`src/rtl/alu_ctl_pkg.sv`:
```
// alu_ctl_pkg: ALU control encodings (zx nx zy ny f no) and sequencer state codes.
// Revision: 1.0
`default_nettype none

package alu_ctl_pkg;

   localparam logic [5:0] ALU_AND = 6'b000000;
   localparam logic [5:0] ALU_ADD = 6'b000010;
   // Reserved for later multi-cycle controllers.
   localparam logic [5:0] ALU_SUB = 6'b010011;
   localparam logic [5:0] ALU_X   = 6'b001100;
   localparam logic [5:0] ALU_Y   = 6'b110000;

   localparam logic [2:0] ST_IDLE = 3'd0;
   localparam logic [2:0] ST_TEST = 3'd1;
   localparam logic [2:0] ST_ACC  = 3'd2;
   localparam logic [2:0] ST_SHA  = 3'd3;
   localparam logic [2:0] ST_SHM  = 3'd4;
   localparam logic [2:0] ST_DONE = 3'd5;

endpackage

`default_nettype wire

```
`src/rtl/alu_mul_seq_if.sv`:
```
// alu_mul_seq_if: start/operand request and result bus of the multiplier sequencer.
// Revision: 1.0
`default_nettype none

interface alu_mul_seq_if;

   logic        start;
   logic [15:0] A;
   logic [15:0] B;
   logic        busy;
   logic        done;
   logic [15:0] OUT;
   logic        zr;
   logic        ng;

   modport master (output start, A, B, input busy, done, OUT, zr, ng);
   modport slave  (input start, A, B, output busy, done, OUT, zr, ng);

endinterface

`default_nettype wire

```
`src/rtl/alu_mul_seq_alup2.sv`:
```
// ALUp2: 16-bit ALU with zero/negate pre-processing on both operands and output negate.
// Revision: 1.0
`default_nettype none

module ALUp2 (
   input  wire logic [15:0] x,
   input  wire logic [15:0] y,
   input  wire logic        zx,
   input  wire logic        nx,
   input  wire logic        zy,
   input  wire logic        ny,
   input  wire logic        f,
   input  wire logic        no,
   output logic      [15:0] out,
   output logic             zr,
   output logic             ng
);

   logic [15:0] w_x0, w_x1, w_y0, w_y1, w_f;

   assign w_x0 = zx ? 16'h0000 : x;
   assign w_x1 = nx ? ~w_x0 : w_x0;
   assign w_y0 = zy ? 16'h0000 : y;
   assign w_y1 = ny ? ~w_y0 : w_y0;
   assign w_f  = f ? (w_x1 + w_y1) : (w_x1 & w_y1);
   assign out  = no ? ~w_f : w_f;
   assign zr   = (out == 16'h0000);
   assign ng   = out[15];

endmodule

`default_nettype wire

```
`src/rtl/alu_mul_seq.sv`:
```
// alu_mul_seq: 16x16 -> low-16 shift-and-add multiplier that sequences a single ALUp2.
// Revision: 1.0
`default_nettype none

module alu_mul_seq
   import alu_ctl_pkg::*;
(
   input  wire logic     clk,
   input  wire logic     rst_n,
   alu_mul_seq_if.slave  bus
);

   logic [2:0]  r_state;
   logic [15:0] r_ra, r_rb, r_rp, r_rm;
   logic        r_bit;
   logic [15:0] r_out;
   logic        r_zr, r_ng;

   logic [15:0] w_x, w_y, w_alu_out;
   logic [5:0]  w_ctl;
   logic        w_alu_zr, w_alu_ng;
   logic        w_unused_ng;

   // Operand routing and control word for each micro-step.
   always_comb begin
      w_x   = 16'h0000;
      w_y   = 16'h0000;
      w_ctl = ALU_AND;
      case (r_state)
         ST_TEST: begin w_x = r_rb; w_y = r_rm; w_ctl = ALU_AND; end
         ST_ACC:  begin w_x = r_rp; w_y = r_ra; w_ctl = ALU_ADD; end
         ST_SHA:  begin w_x = r_ra; w_y = r_ra; w_ctl = ALU_ADD; end
         ST_SHM:  begin w_x = r_rm; w_y = r_rm; w_ctl = ALU_ADD; end
         default: begin w_x = 16'h0000; w_y = 16'h0000; w_ctl = ALU_AND; end
      endcase
   end

   ALUp2 u_alu (
      .x   (w_x),
      .y   (w_y),
      .zx  (w_ctl[5]),
      .nx  (w_ctl[4]),
      .zy  (w_ctl[3]),
      .ny  (w_ctl[2]),
      .f   (w_ctl[1]),
      .no  (w_ctl[0]),
      .out (w_alu_out),
      .zr  (w_alu_zr),
      .ng  (w_alu_ng)
   );

   assign w_unused_ng = w_alu_ng;

   always_ff @(posedge clk) begin
      if (!rst_n) begin
         r_state <= ST_IDLE;
         r_ra    <= 16'h0000;
         r_rb    <= 16'h0000;
         r_rp    <= 16'h0000;
         r_rm    <= 16'h0000;
         r_bit   <= 1'b0;
         r_out   <= 16'h0000;
         r_zr    <= 1'b0;
         r_ng    <= 1'b0;
      end else begin
         case (r_state)
            ST_IDLE, ST_DONE: begin
               if (bus.start) begin
                  r_ra    <= bus.A;
                  r_rb    <= bus.B;
                  r_rp    <= 16'h0000;
                  r_rm    <= 16'h0001;
                  r_state <= ST_TEST;
               end else begin
                  r_state <= ST_IDLE;
               end
            end
            ST_TEST: begin
               r_bit   <= ~w_alu_zr;
               r_state <= ST_ACC;
            end
            ST_ACC: begin
               if (r_bit) r_rp <= w_alu_out;
               r_state <= ST_SHA;
            end
            ST_SHA: begin
               r_ra    <= w_alu_out;
               r_state <= ST_SHM;
            end
            ST_SHM: begin
               r_rm <= w_alu_out;
               // Mask doubling to zero means bit 15 has just been processed.
               if (w_alu_zr) begin
                  r_out   <= r_rp;
                  r_zr    <= (r_rp == 16'h0000);
                  r_ng    <= r_rp[15];
                  r_state <= ST_DONE;
               end else begin
                  r_state <= ST_TEST;
               end
            end
            default: r_state <= ST_IDLE;
         endcase
      end
   end

   assign bus.busy = (r_state == ST_TEST) || (r_state == ST_ACC) ||
                     (r_state == ST_SHA)  || (r_state == ST_SHM);
   assign bus.done = (r_state == ST_DONE);
   assign bus.OUT  = r_out;
   assign bus.zr   = r_zr;
   assign bus.ng   = r_ng;

endmodule

`default_nettype wire

```
`src/flat_wrapper.sv`:
```
// flat-port wrapper written by rule: the top's interface ports become plain ports
module alu_mul_seq_flat import alu_ctl_pkg::*;
  (clk, rst_n, bus_start, bus_A, bus_B, bus_busy, bus_done, bus_OUT, bus_zr, bus_ng);
  alu_mul_seq_if bus_i ();
  input  wire logic clk;
  input  wire logic rst_n;
  input wire logic [$bits(bus_i.start)-1:0] bus_start;
  input wire logic [$bits(bus_i.A)-1:0] bus_A;
  input wire logic [$bits(bus_i.B)-1:0] bus_B;
  output wire logic [$bits(bus_i.busy)-1:0] bus_busy;
  output wire logic [$bits(bus_i.done)-1:0] bus_done;
  output wire logic [$bits(bus_i.OUT)-1:0] bus_OUT;
  output wire logic [$bits(bus_i.zr)-1:0] bus_zr;
  output wire logic [$bits(bus_i.ng)-1:0] bus_ng;
  assign bus_i.start = bus_start;
  assign bus_i.A = bus_A;
  assign bus_i.B = bus_B;
  assign bus_busy = bus_i.busy;
  assign bus_done = bus_i.done;
  assign bus_OUT = bus_i.OUT;
  assign bus_zr = bus_i.zr;
  assign bus_ng = bus_i.ng;
  alu_mul_seq u_core (.clk(clk), .rst_n(rst_n), .bus(bus_i));
endmodule
```
`config.mk`:
```
export PLATFORM = ihp-sg13g2
export DESIGN_NAME = alu_mul_seq_flat
export DESIGN_NICKNAME = d
export VERILOG_FILES = /design/src/rtl/alu_ctl_pkg.sv /design/src/rtl/alu_mul_seq_if.sv /design/src/rtl/alu_mul_seq_alup2.sv /design/src/rtl/alu_mul_seq.sv /design/src/flat_wrapper.sv
export SDC_FILE = /design/constraint.sdc
export NUM_CORES = 1
export LEC_CHECK = 0
export BUFFER_PORTS_ARGS = -buffer_cell sg13g2_buf_4
export CAP_MARGIN = 15
export CORE_AREA = 25 25 209 157
export DETAILED_ROUTE_END_ITERATION = 12
export DIE_AREA = 0 0 234 182
export PLACE_DENSITY = 0.68
export RECOVER_POWER = 50
export SETUP_SLACK_MARGIN = 0.1
export SLEW_MARGIN = 20
export SYNTH_ARGS = -nofsm -noshare
export SYNTH_HDL_FRONTEND = slang
export SYNTH_SLANG_ARGS = --single-unit
```
`constraint.sdc`:
```
create_clock -name clk -period 2.8 [get_ports clk]
set_input_delay 0.56 -clock clk [delete_from_list [all_inputs] [get_ports clk]]
set_output_delay 0.56 -clock clk [all_outputs]
set_load 0.02 [all_outputs]
```
After elaboration in Yosys (flattened, before gate mapping)
Cells that the tools add are included.
- add/sub/neg operators: 1
- multipliers: 0
- divide/modulo/power cells: 0
- order comparisons: 0
- equality and inequality tests: 7
- shift-type cells: 0
- mux-type cells: 19
- bitwise operators: 5
- reduce and logical (&&, ||, !) cells: 18
- operator list (operator ; number):
    16-bit two-way mux ; 10
    16-bit case mux with 2 select lines ; 4
    16-bit case mux with 4 select lines ; 1
    16-bit NOT ; 3
    16-bit logical NOT ; 2
    16-bit adder ; 1
    16-bit AND ; 1
    3-bit case mux with 5 select lines ; 1
    2-bit AND reduction ; 4
    3-bit by 2-bit equality test with 1-bit output (second input constant) ; 2
    3-bit equality test (second input constant) ; 2
    2-bit nonzero test ; 3
    2-bit OR reduction ; 3
    3-bit by 1-bit equality test with 1-bit output (second input constant) ; 1
    3-bit logical NOT ; 1
    1-bit logical OR ; 3
    3-bit two-way mux ; 1
    3-bit AND reduction ; 1
    3-bit OR reduction ; 1
    2-bit two-way mux ; 1
    2-bit by 1-bit inequality test with 1-bit output (second input constant) ; 1
    2-bit inequality test (second input constant) ; 1
    1-bit two-way mux ; 1
    1-bit NOT ; 1
- bits in registers: 86
- bits in latches: 0
- RAM bits: 0
- bits in read-only memories: 0
- input port bits: 35
- word-level logic and storage cells: 59
- memories kept: 0

Logic depth before layout (Yosys ltp)
Gate-level depths: netlist of run 1.
- depth in word-level cells: 13
- depth in mapped cells: 19
- depth with buffers taken out: 12

By module
From an unflattened synthesis of run 1, not the netlist that was laid out.
- cells, all modules: 875
- area total of the unflattened synthesis: 12450.1 µm²
- modules (own cells, without submodules) (module ; instances ; cells an instance ; area each (µm²) ; seq. area each (µm²)):
    alu_mul_seq ; 1 ; 497 ; 8302.7 ; 4164.0
    ALUp2 ; 1 ; 378 ; 4147.4 ; 0.0

Worst setup path before layout of run 1
No wires, ideal clock.
- path type: register to register
- start: register u_core.r_state[1]
- end: register u_core.r_out[12] (netlist: u_core.bus.OUT[12])
- setup time: 0.122 ns
- arrival time: 2.442 ns
- setup slack: 0.236 ns
- stages on the path, launching flop included: 19
- clock period less this slack: 2.564 ns
- cells stage by stage: dfrbpq_1 -> buf_16 -> nor2b_2 -> buf_8 -> nand3_1 -> and2_1 -> buf_2 -> o21ai_1 -> buf_4 -> a221oi_1 -> o21ai_1 -> mux2_1 -> nand3b_1 -> or4_1 -> or4_1 -> nor4_2 -> buf_8 -> buf_16 -> mux2_1
- longest elaborated chain between the ends: 12
- elaborated cells between the ends (all ways): 23
- classes of those cells: add/sub (1); eq/ne (4); mux (9); bitwise (4); reduce/logical (5)
- ends and longest elaborated chain (what ; line ; text):
    from (decl) ; alu_mul_seq.sv:13 ; logic [2:0] r_state;
    from (signal assigned) ; alu_mul_seq.sv:56 ; r_state <= ST_IDLE;
    from (signal assigned) ; alu_mul_seq.sv:73 ; r_state <= ST_TEST;
    from (signal assigned) ; alu_mul_seq.sv:75 ; r_state <= ST_IDLE;
    3-bit by 2-bit equality test with 1-bit output, or another cell as far along ; alu_mul_seq.sv:29 ; case (r_state)
    2-bit OR reduction (no line) ; -- ;
    16-bit case mux with 2 select lines ; alu_mul_seq.sv:29 ;
    16-bit two-way mux ; alu_mul_seq_alup2.sv:23 ; assign w_y0 = zy ? 16'h0000 : y;
    16-bit NOT ; alu_mul_seq_alup2.sv:24 ; assign w_y1 = ny ? ~w_y0 : w_y0;
    16-bit two-way mux ; alu_mul_seq_alup2.sv:24 ;
    16-bit adder / 16-bit AND (equally long branches) ; alu_mul_seq_alup2.sv:25 ; assign w_f = f ? (w_x1 + w_y1) : (w_x1 & w_y1);
    16-bit two-way mux ; alu_mul_seq_alup2.sv:25 ;
    16-bit NOT ; alu_mul_seq_alup2.sv:26 ; assign out = no ? ~w_f : w_f;
    16-bit two-way mux ; alu_mul_seq_alup2.sv:26 ;
    16-bit logical NOT ; alu_mul_seq_alup2.sv:27 ; assign zr = (out == 16'h0000);
    2-bit AND reduction (no line) (*) ; -- ;
    to (signal assigned) ; alu_mul_seq.sv:94 ; r_out <= r_rp;
    to (decl) ; alu_mul_seq.sv:16 ; logic [15:0] r_out;
Every way passes the cells marked *; elsewhere a longest branch is shown, timed or not.
A chain may end at the register's enable or synchronous reset.

Worst setup path after layout of run 1
- start: register u_core.r_state[0]
- end: register u_core.r_out[15] (netlist: u_core.bus.OUT[15])
Same word-level chain as after synthesis.

==> metrics.md, run 1 <==
| Metric | Value |
|---|---|
| P_leak | `638 nW` |
| Ys Warns | `1` |
| Maximum vdd drop | `5.58 mV` |
| Slew Limit Fails | `0` |
| Max Clock Freq | `0.351 GHz` |
| Slowest cell on crit path | `a221oi_1` |
| Int Pwr | `2.76 mW` |
| Metal2 WL | `14100 um` |
| Total number of vias | `7012` |
| Yosys top cell by area | `dfrbpq_1` |
| Hold Crit Class | `reg2reg` |
| P&R area growth vs syn | `27.0%` |
| Via density | `6.23` |
| Clock share of power | `37.3%` |
| CP delay by family, top | `buffers and inverters` |
| Switching portion of total power | `20.2%` |
| Min cycle time layout | `2.85 ns` |
| Setup Viol. Count Final | `14` |
| H-tree lvl count | `4` |
| Die W | `234 um` |
| Initial core utilization | `49.2%` |
| Cell count after synthesis | `813` |
| Initial DRC count | `638` |
| Top cells by area, synth | `dfrbpq_1 (36%), nand2_1 (5.9%), and2_1 (5.4%), mux2_1 (5.3%), a21oi_1 (4.8%)` |
| Share of the synthesized area in the top cell type | `35.9%` |
| WL final | `28800 um` |
| Die Area | `42600 um2` |
| ANT cells | `0` |
| Clk buf depth | `2` |
| Post-synthesis cell area | `11600 um2` |
| Leading cell type by number of instances after synthesis | `nand2_1` |
| Post-synthesis sequential area ratio | `35.9%` |
| Crit end category | `register` |
| CP dominant cell by count | `buf_1` |
| Fraction of layout cells with a size suffix above 1 | `10.8%` |
| Metal3 WL | `12300 um` |
| GP Congestion | `0.485` |
| PwrDens | `234 nW/um2` |
| Status | `finished with violations` |
| Buf/Inv on CP | `7` |
| Required @ worst endpoint | `2.98 ns` |
| Tap cells | `0` |
| RSZ-0062 raised after global routing | `true` |
| Reg power frac | `50.1%` |
| Top_reg_cell synth | `dfrbpq_1` |
| Cts-stage hold buffer count | `0` |
| DRC | `0` |
| Cell row count | `34` |
| Placeable Area | `23600 um2` |
| Largest stage delay, worst path | `0.27 ns` |
| Clock Latency Late Sink | `0.30 ns` |
| Max_slew headroom | `85.2%` |
| Final worst-path setup slack | `-0.0493 ns` |
| Register bit count reported by yosys | `85` |
| First-pass GRT wire length | `44400 um` |
| Least-Margin Pin Slew | `0.371 ns` |
| Post-DP HPWL | `22200 um` |
| Area post-placement | `13300 um2` |
| CP Data Arrival Time | `3.03 ns` |
| Worst-path clk slew | `0.03 ns` |
| Net Switching | `0.696 mW` |
| Fin crit share | `102%` |
| Crit path kind | `reg2reg` |
| Routed Metal4 length | `2360 um` |
| Crit start category | `register` |
| Initial antenna violation count | `0` |
| Post-Syn Area per Cell | `14.3 um2` |
| Logic pwr share | `12.5%` |
| Final hold violations | `0` |
| Total Power | `3.45 mW` |
| Routed Antenna Nets | `0` |
| Overflow after GRT | `0` |
| CTS tree | `built` |
| Clock Skew | `0.00435 ns` |
| Max-fanout violation count | `1` |
| Vias in the first global route | `6788` |
| Cell area after layout | `14700 um2` |
| CP cell instances | `buf_1, buf_2, buf_1, buf_1, o21ai_1, buf_1, a221oi_1, or4_1, nand2_2, a221oi_1, o21ai_1, and3_1, or4_1, nor4_2, buf_8, buf_16, mux2_1` |
| DR WL/cell | `25.6 um` |
| Commonest cells in the synthesized netlist | `nand2_1 (94), dfrbpq_1 (85), and2_1 (69)` |
| Total CTS buffers | `17` |
| # IOs | `55` |
| Post-synth cell types | `35` |
| Final net count | `1151` |
| Number of port buffers | `54` |
| Largest net degree at the start of global routing | `17` |
| Clock root cell | `buf_8` |
| GRT Resource Usage Total | `8.84%` |
| CTS sink count | `85` |
| Max-capacitance violation count | `0` |
| Pre-antenna DRT Iters | `5` |
| Crit-path max FO | `8` |
| Failing checks | `max-fanout violations, negative setup slack` |
| Die height | `182 um` |
## per-stage QoR
stage	worst slack (ns)	cells	setup TNS [ns]	util [%]	hold slack (ns)
after floorplan	0.236	897	0	-	0.276
after global placement	0.00728	1022	0	56.5	0.293
after detailed placement	-0.116	1022	-1.58	56.5	0.295
after CTS	0.0863	1103	0	62.0	0.303
after global routing	-0.178	1125	-2.74	62.5	0.317
final	-0.0493	1125	-0.591	62.5	0.301
## flip-flops by register name (all words and copies together), names as in the netlist
| name | count |
|---|---|
| u_core.r_rb | 16 |
| u_core.bus.OUT | 16 |
| u_core.r_ra | 16 |
| u_core.r_bit | 1 |
| u_core.r_state | 3 |
| u_core.r_rp | 16 |
| u_core.r_rm | 16 |
| u_core.bus.zr | 1 |
## power by group through the flow
| stage | sequential [mW] | combinational [mW] | clock [mW] |
|---|---|---|---|
| detailed placement | 1.74 | 0.385 | 0 |
| floorplan | 1.73 | 0.279 | 0 |
| CTS | 1.73 | 0.405 | 1.31 |
| global route | 1.73 | 0.473 | 1.36 |
| global placement | 1.74 | 0.379 | 0 |
| finish | 1.73 | 0.433 | 1.29 |
## cells in the final DEF (no fill, tap or decap), types with 9 or more instances in the layout
cell,count
nor2_1,43
buf_8,10
nand2_1,91
and2_1,68
and3_1,10
buf_1,204
a21oi_1,56
nor3_1,27
buf_4,38
xnor2_1,10
o21ai_1,42
buf_16,17
nand2b_1,11
buf_2,30
nor2b_1,33
a221oi_1,36
nand3_1,47
inv_1,23
mux2_1,34
dfrbpq_1,82
a21o_1,24
tiehi,85
a22oi_1,39
nand3b_1,9
## cell families after synthesis
| family | share of synthesized area [%] |
|---|---|
| buffers and inverters | 8.77 |
| multiplexers | 5.65 |
| AO/OA/AOI/OAI | 19.2 |
| flip-flops | 35.9 |
| XOR/XNOR | 1.75 |
| AND/OR/NAND/NOR | 28.7 |
| other | 0.0626 |
## worst reg2reg max path, stage by stage (launching register included)
cell	delay (ns)
dfrbpq_2	0.24
buf_1	0.11
buf_2	0.14
buf_1	0.17
buf_1	0.21
o21ai_1	0.11
buf_1	0.09
a221oi_1	0.20
or4_1	0.19
nand2_2	0.08
a221oi_1	0.27
o21ai_1	0.11
and3_1	0.10
or4_1	0.21
nor4_2	0.17
buf_8	0.13
buf_16	0.08
mux2_1	0.15
## what timing repair did
item                       4_1_cts  5_1_grt
cloned                           0        0
setup endpoints to repair       18       19
setup buffers                   53       22
resized for setup               22       19
pin swaps                       30       35
## area by class of cell
cell class | instances | area (um2)
Clock buffer | 17 | 749
Clock inverter | 11 | 59.9
Fill cell | 1267 | 8840
Inverter | 12 | 65.3
Multi-Input combinational cell | 632 | 6490
Sequential cell | 85 | 4170
Tie cell | 85 | 617
Timing Repair Buffer | 283 | 2580
## layer usage
metal	global-route usage (%)	share of wire, %
Metal4	0.520	8.2
Metal3	14.1	43
Metal2	21.6	49
Metal5	0	0.12
## final timing paths
path	slack [ns]	to	from	cells past startpoint
setup reg to reg	-0.05	u_core.bus.OUT[15]$_SDFFE_PN0P_	u_core.r_state[0]$_SDFF_PN0_	17
hold reg to reg	0.30	u_core.r_rb[13]$_SDFFE_PN0P_	u_core.r_rb[13]$_SDFFE_PN0P_	2
setup / recovery	-0.05	u_core.bus.OUT[15]$_SDFFE_PN0P_	u_core.r_state[0]$_SDFF_PN0_	17
hold / removal	0.30	u_core.r_rb[13]$_SDFFE_PN0P_	u_core.r_rb[13]$_SDFFE_PN0P_	2
No activity file was read; power rests on OpenSTA's default activity.
==> run 2: changes to the inputs <==
BUFFER_PORTS_ARGS = -buffer_cell sg13g2_buf_2   (was -buffer_cell sg13g2_buf_4)
==> run 2 against run 1 <==
Against the previous run: the run still ends with max-fanout violations, negative setup slack unresolved; utilization down 2.1 points; register-to-register slack better by 0.04 ns; routed wire length down 5.5%; maximum frequency up 1.3%; clock power about the same; non-clock buffer count down 32; count of clock-buffer cells in the layout is the same; worst setup slack improved by 0.035 ns; critical path type unchanged; sequential share of layout area increased by 0.99 points; critical path depth rose by 5.
==> metrics.md, run 2 (same netlist as run 1, synthesis figures left out) <==
| Metric | Value |
|---|---|
| Commonest non-fill, non-tap cells in the layout | `buf_1 (177), nand2_1 (93), tiehi (85) (was buf_1 (204), nand2_1 (91), tiehi (85))` |
| Cts-stage hold buffer count | `0 (unchanged)` |
| Slew Limit Fails | `0 (unchanged)` |
| Fin crit share | `100% (was 102%)` |
| Cell area after layout | `14200 um2 (was 14700 um2)` |
| Fraction of layout cells with a size suffix above 1 | `9.97% (was 10.8%)` |
| Required @ worst endpoint | `2.97 ns (was 2.98 ns)` |
| Crit end category | `register (unchanged)` |
| Clock Skew | `0.00558 ns (was 0.00435 ns)` |
| Overflow after GRT | `0 (unchanged)` |
| Die Area | `42600 um2 (unchanged)` |
| Initial antenna violation count | `0 (unchanged)` |
| Status | `finished with violations (unchanged)` |
| Setup Viol. Count Final | `12 (was 14)` |
| WL final | `27200 um (was 28800 um)` |
| Clock root cell | `buf_8 (unchanged)` |
| H-tree lvl count | `4 (unchanged)` |
| Pre-antenna DRT Iters | `4 (was 5)` |
| Vias in the first global route | `6616 (was 6788)` |
| Maximum vdd drop | `11.1 mV (was 5.58 mV)` |
| CP Data Arrival Time | `2.99 ns (was 3.03 ns)` |
| Final net count | `1119 (was 1151)` |
| ANT cells | `0 (unchanged)` |
| GRT Resource Usage Total | `8.39% (was 8.84%)` |
| Finished Layout Cells | `1093 (was 1125)` |
| Min cycle time layout | `2.81 ns (was 2.85 ns)` |
| Largest net degree at the start of global routing | `17 (unchanged)` |
| # fillers | `1309 (was 1267)` |
| Total number of vias | `6488 (was 7012)` |
| Hold Slack | `0.299 ns (was 0.301 ns)` |
| Number of port buffers | `54 (unchanged)` |
| Worst Setup SP | `u_core.r_state[2]$_SDFF_PN0_ (was u_core.r_state[0]$_SDFF_PN0_)` |
| Max Clock Freq | `0.355 GHz (was 0.351 GHz)` |
| Crit path kind | `reg2reg (unchanged)` |
| Max-fanout violation count | `1 (unchanged)` |
| Final hold violations | `0 (unchanged)` |
| Largest stage delay, worst path | `0.20 ns (was 0.27 ns)` |
| Total CTS buffers | `17 (unchanged)` |
| CP delay by family, top | `compound AO/OA/AOI/OAI gates (was buffers and inverters)` |
| RR Startpoint | `u_core.r_state[2]$_SDFF_PN0_ (was u_core.r_state[0]$_SDFF_PN0_)` |
| Least-Margin Pin Slew | `0.375 ns (was 0.371 ns)` |
| Commonest non-fill, non-tap cell in the layout | `buf_1 (unchanged)` |
| Initial DRC count | `491 (was 638)` |
| Final worst-path setup slack | `-0.0139 ns (was -0.0493 ns)` |
| Metal3 WL | `12500 um (was 12300 um)` |
| DRC | `0 (unchanged)` |
| CTS tree | `built (unchanged)` |
| Routed Metal4 length | `913 um (was 2360 um)` |
| Crit-path max FO | `8 (unchanged)` |
| P&R area growth vs syn | `22.7% (was 27.0%)` |
| Worst-path clk slew | `0.03 ns (about the same)` |
| Crit start category | `register (unchanged)` |
| Hold Crit Class | `reg2reg (unchanged)` |
| Placed Cells | `1004 (was 1022)` |
| CP cell instances | `buf_8, xor2_1, buf_2, a22oi_1, a21o_1, a21oi_2, a221oi_1, buf_1, buf_1, buf_1, buf_1, buf_1, buf_1, nand3_1, o21ai_1, nand2b_2, nand3_1, a21o_1, nor4_2, buf_8, buf_8, mux2_1 (was buf_1, buf_2, buf_1, buf_1, o21ai_1, buf_1, a221oi_1, or4_1, nand2_2, a221oi_1, o21ai_1, and3_1, or4_1, nor4_2, buf_8, buf_16, mux2_1)` |
| Dpl ws | `-0.108 ns (was -0.116 ns)` |
| Buf/Inv on CP | `10 (was 7)` |
| Cell row count | `34 (unchanged)` |
| Post-DP HPWL | `21400 um (was 22200 um)` |
| # IOs | `55 (unchanged)` |
| Via density | `5.94 (was 6.23)` |
| Hold path start | `u_core.r_rb[12]$_SDFFE_PN0P_ (was u_core.r_rb[13]$_SDFFE_PN0P_)` |
| RSZ-0062 raised after global routing | `true (unchanged)` |
| Tap cells | `0 (unchanged)` |
| Max_slew headroom | `85.0% (was 85.2%)` |
| Metal2 WL | `13800 um (was 14100 um)` |
| Routed Antenna Nets | `0 (unchanged)` |
| Max-capacitance violation count | `0 (unchanged)` |
| Clock Latency Late Sink | `0.30 ns (about the same)` |
| DR WL/cell | `24.9 um (was 25.6 um)` |
| PwrDens | `240 nW/um2 (was 234 nW/um2)` |
| GP Congestion | `0.483 (was 0.485)` |
| Die W | `234 um (unchanged)` |
| Initial core utilization | `49.2% (unchanged)` |
| Clk buf depth | `2 (unchanged)` |
| Failing checks | `max-fanout violations, negative setup slack (unchanged)` |
| Die height | `182 um (unchanged)` |
| Slowest cell on crit path | `dfrbpq_2 (was a221oi_1)` |
| First-pass GRT wire length | `42200 um (was 44400 um)` |
| CTS sink count | `85 (unchanged)` |
| Placeable Area | `23600 um2 (unchanged)` |
| Fin util | `60.4% (was 62.5%)` |
| Area post-placement | `12900 um2 (was 13300 um2)` |
| CP dominant cell by count | `buf_1 (unchanged)` |
| P_leak | `654 nW (was 638 nW)` |
## run 2: power by group
group	internal (mW)	switching (mW)
Sequential	1.70	0.0281
Combinational	0.165	0.234
Clock	0.866	0.418
## run 2: worst paths after layout
check	slack, ns	cells past startpoint	endpoint
hold reg to reg	0.30	2	u_core.r_rb[12]$_SDFFE_PN0P_
hold / removal	0.30	2	u_core.r_rb[12]$_SDFFE_PN0P_
setup / recovery	-0.01	22	u_core.bus.OUT[11]$_SDFFE_PN0P_
setup reg to reg	-0.01	22	u_core.bus.OUT[11]$_SDFFE_PN0P_
## run 2: timing repair
action | 4_1_cts | 5_1_grt
gates resized for setup | 17 | 12
setup buffers | 34 | 27
pin swaps | 22 | 16
hold endpoints to repair | 0 | 0
setup endpoints to repair | 18 | 19
## run 2: worst min-delay path: cells and delay by family, from the launching register on
family	cells	cell delay [ns]
flip-flops	1	0.17
AND/OR/NAND/NOR	1	0.04
AO/OA/AOI/OAI	1	0.05
## run 2: per-layer routing
metal	track usage [%]	vias up	share of wire [%]
Metal3	14.3	175	46
Metal2	19.8	2913	51
Metal5	0	-	0.088
Metal4	0	4	3.4
Metal1	-	3396	-
## run 2: area by class of cell
type | count | area [um2] | area share [%]
Clock buffer | 17 | 749 | 5.27
Clock inverter | 11 | 59.9 | 0.421
Inverter | 12 | 65.3 | 0.459
Multi-Input combinational cell | 632 | 6440 | 45.3
Sequential cell | 85 | 4170 | 29.3
Tie cell | 85 | 617 | 4.33
Timing Repair Buffer | 251 | 2130 | 15.0
## run 2: stage by stage
step | TNS, ns | total power, mW
3_3_place_gp | -0.632 | 2.11
4_1_cts | 0 | 3.41
2_1_floorplan | 0 | 2.01
5_1_grt | -2.60 | 3.52
6_report | -0.100 | 3.41
3_5_place_dp | -1.36 | 2.11
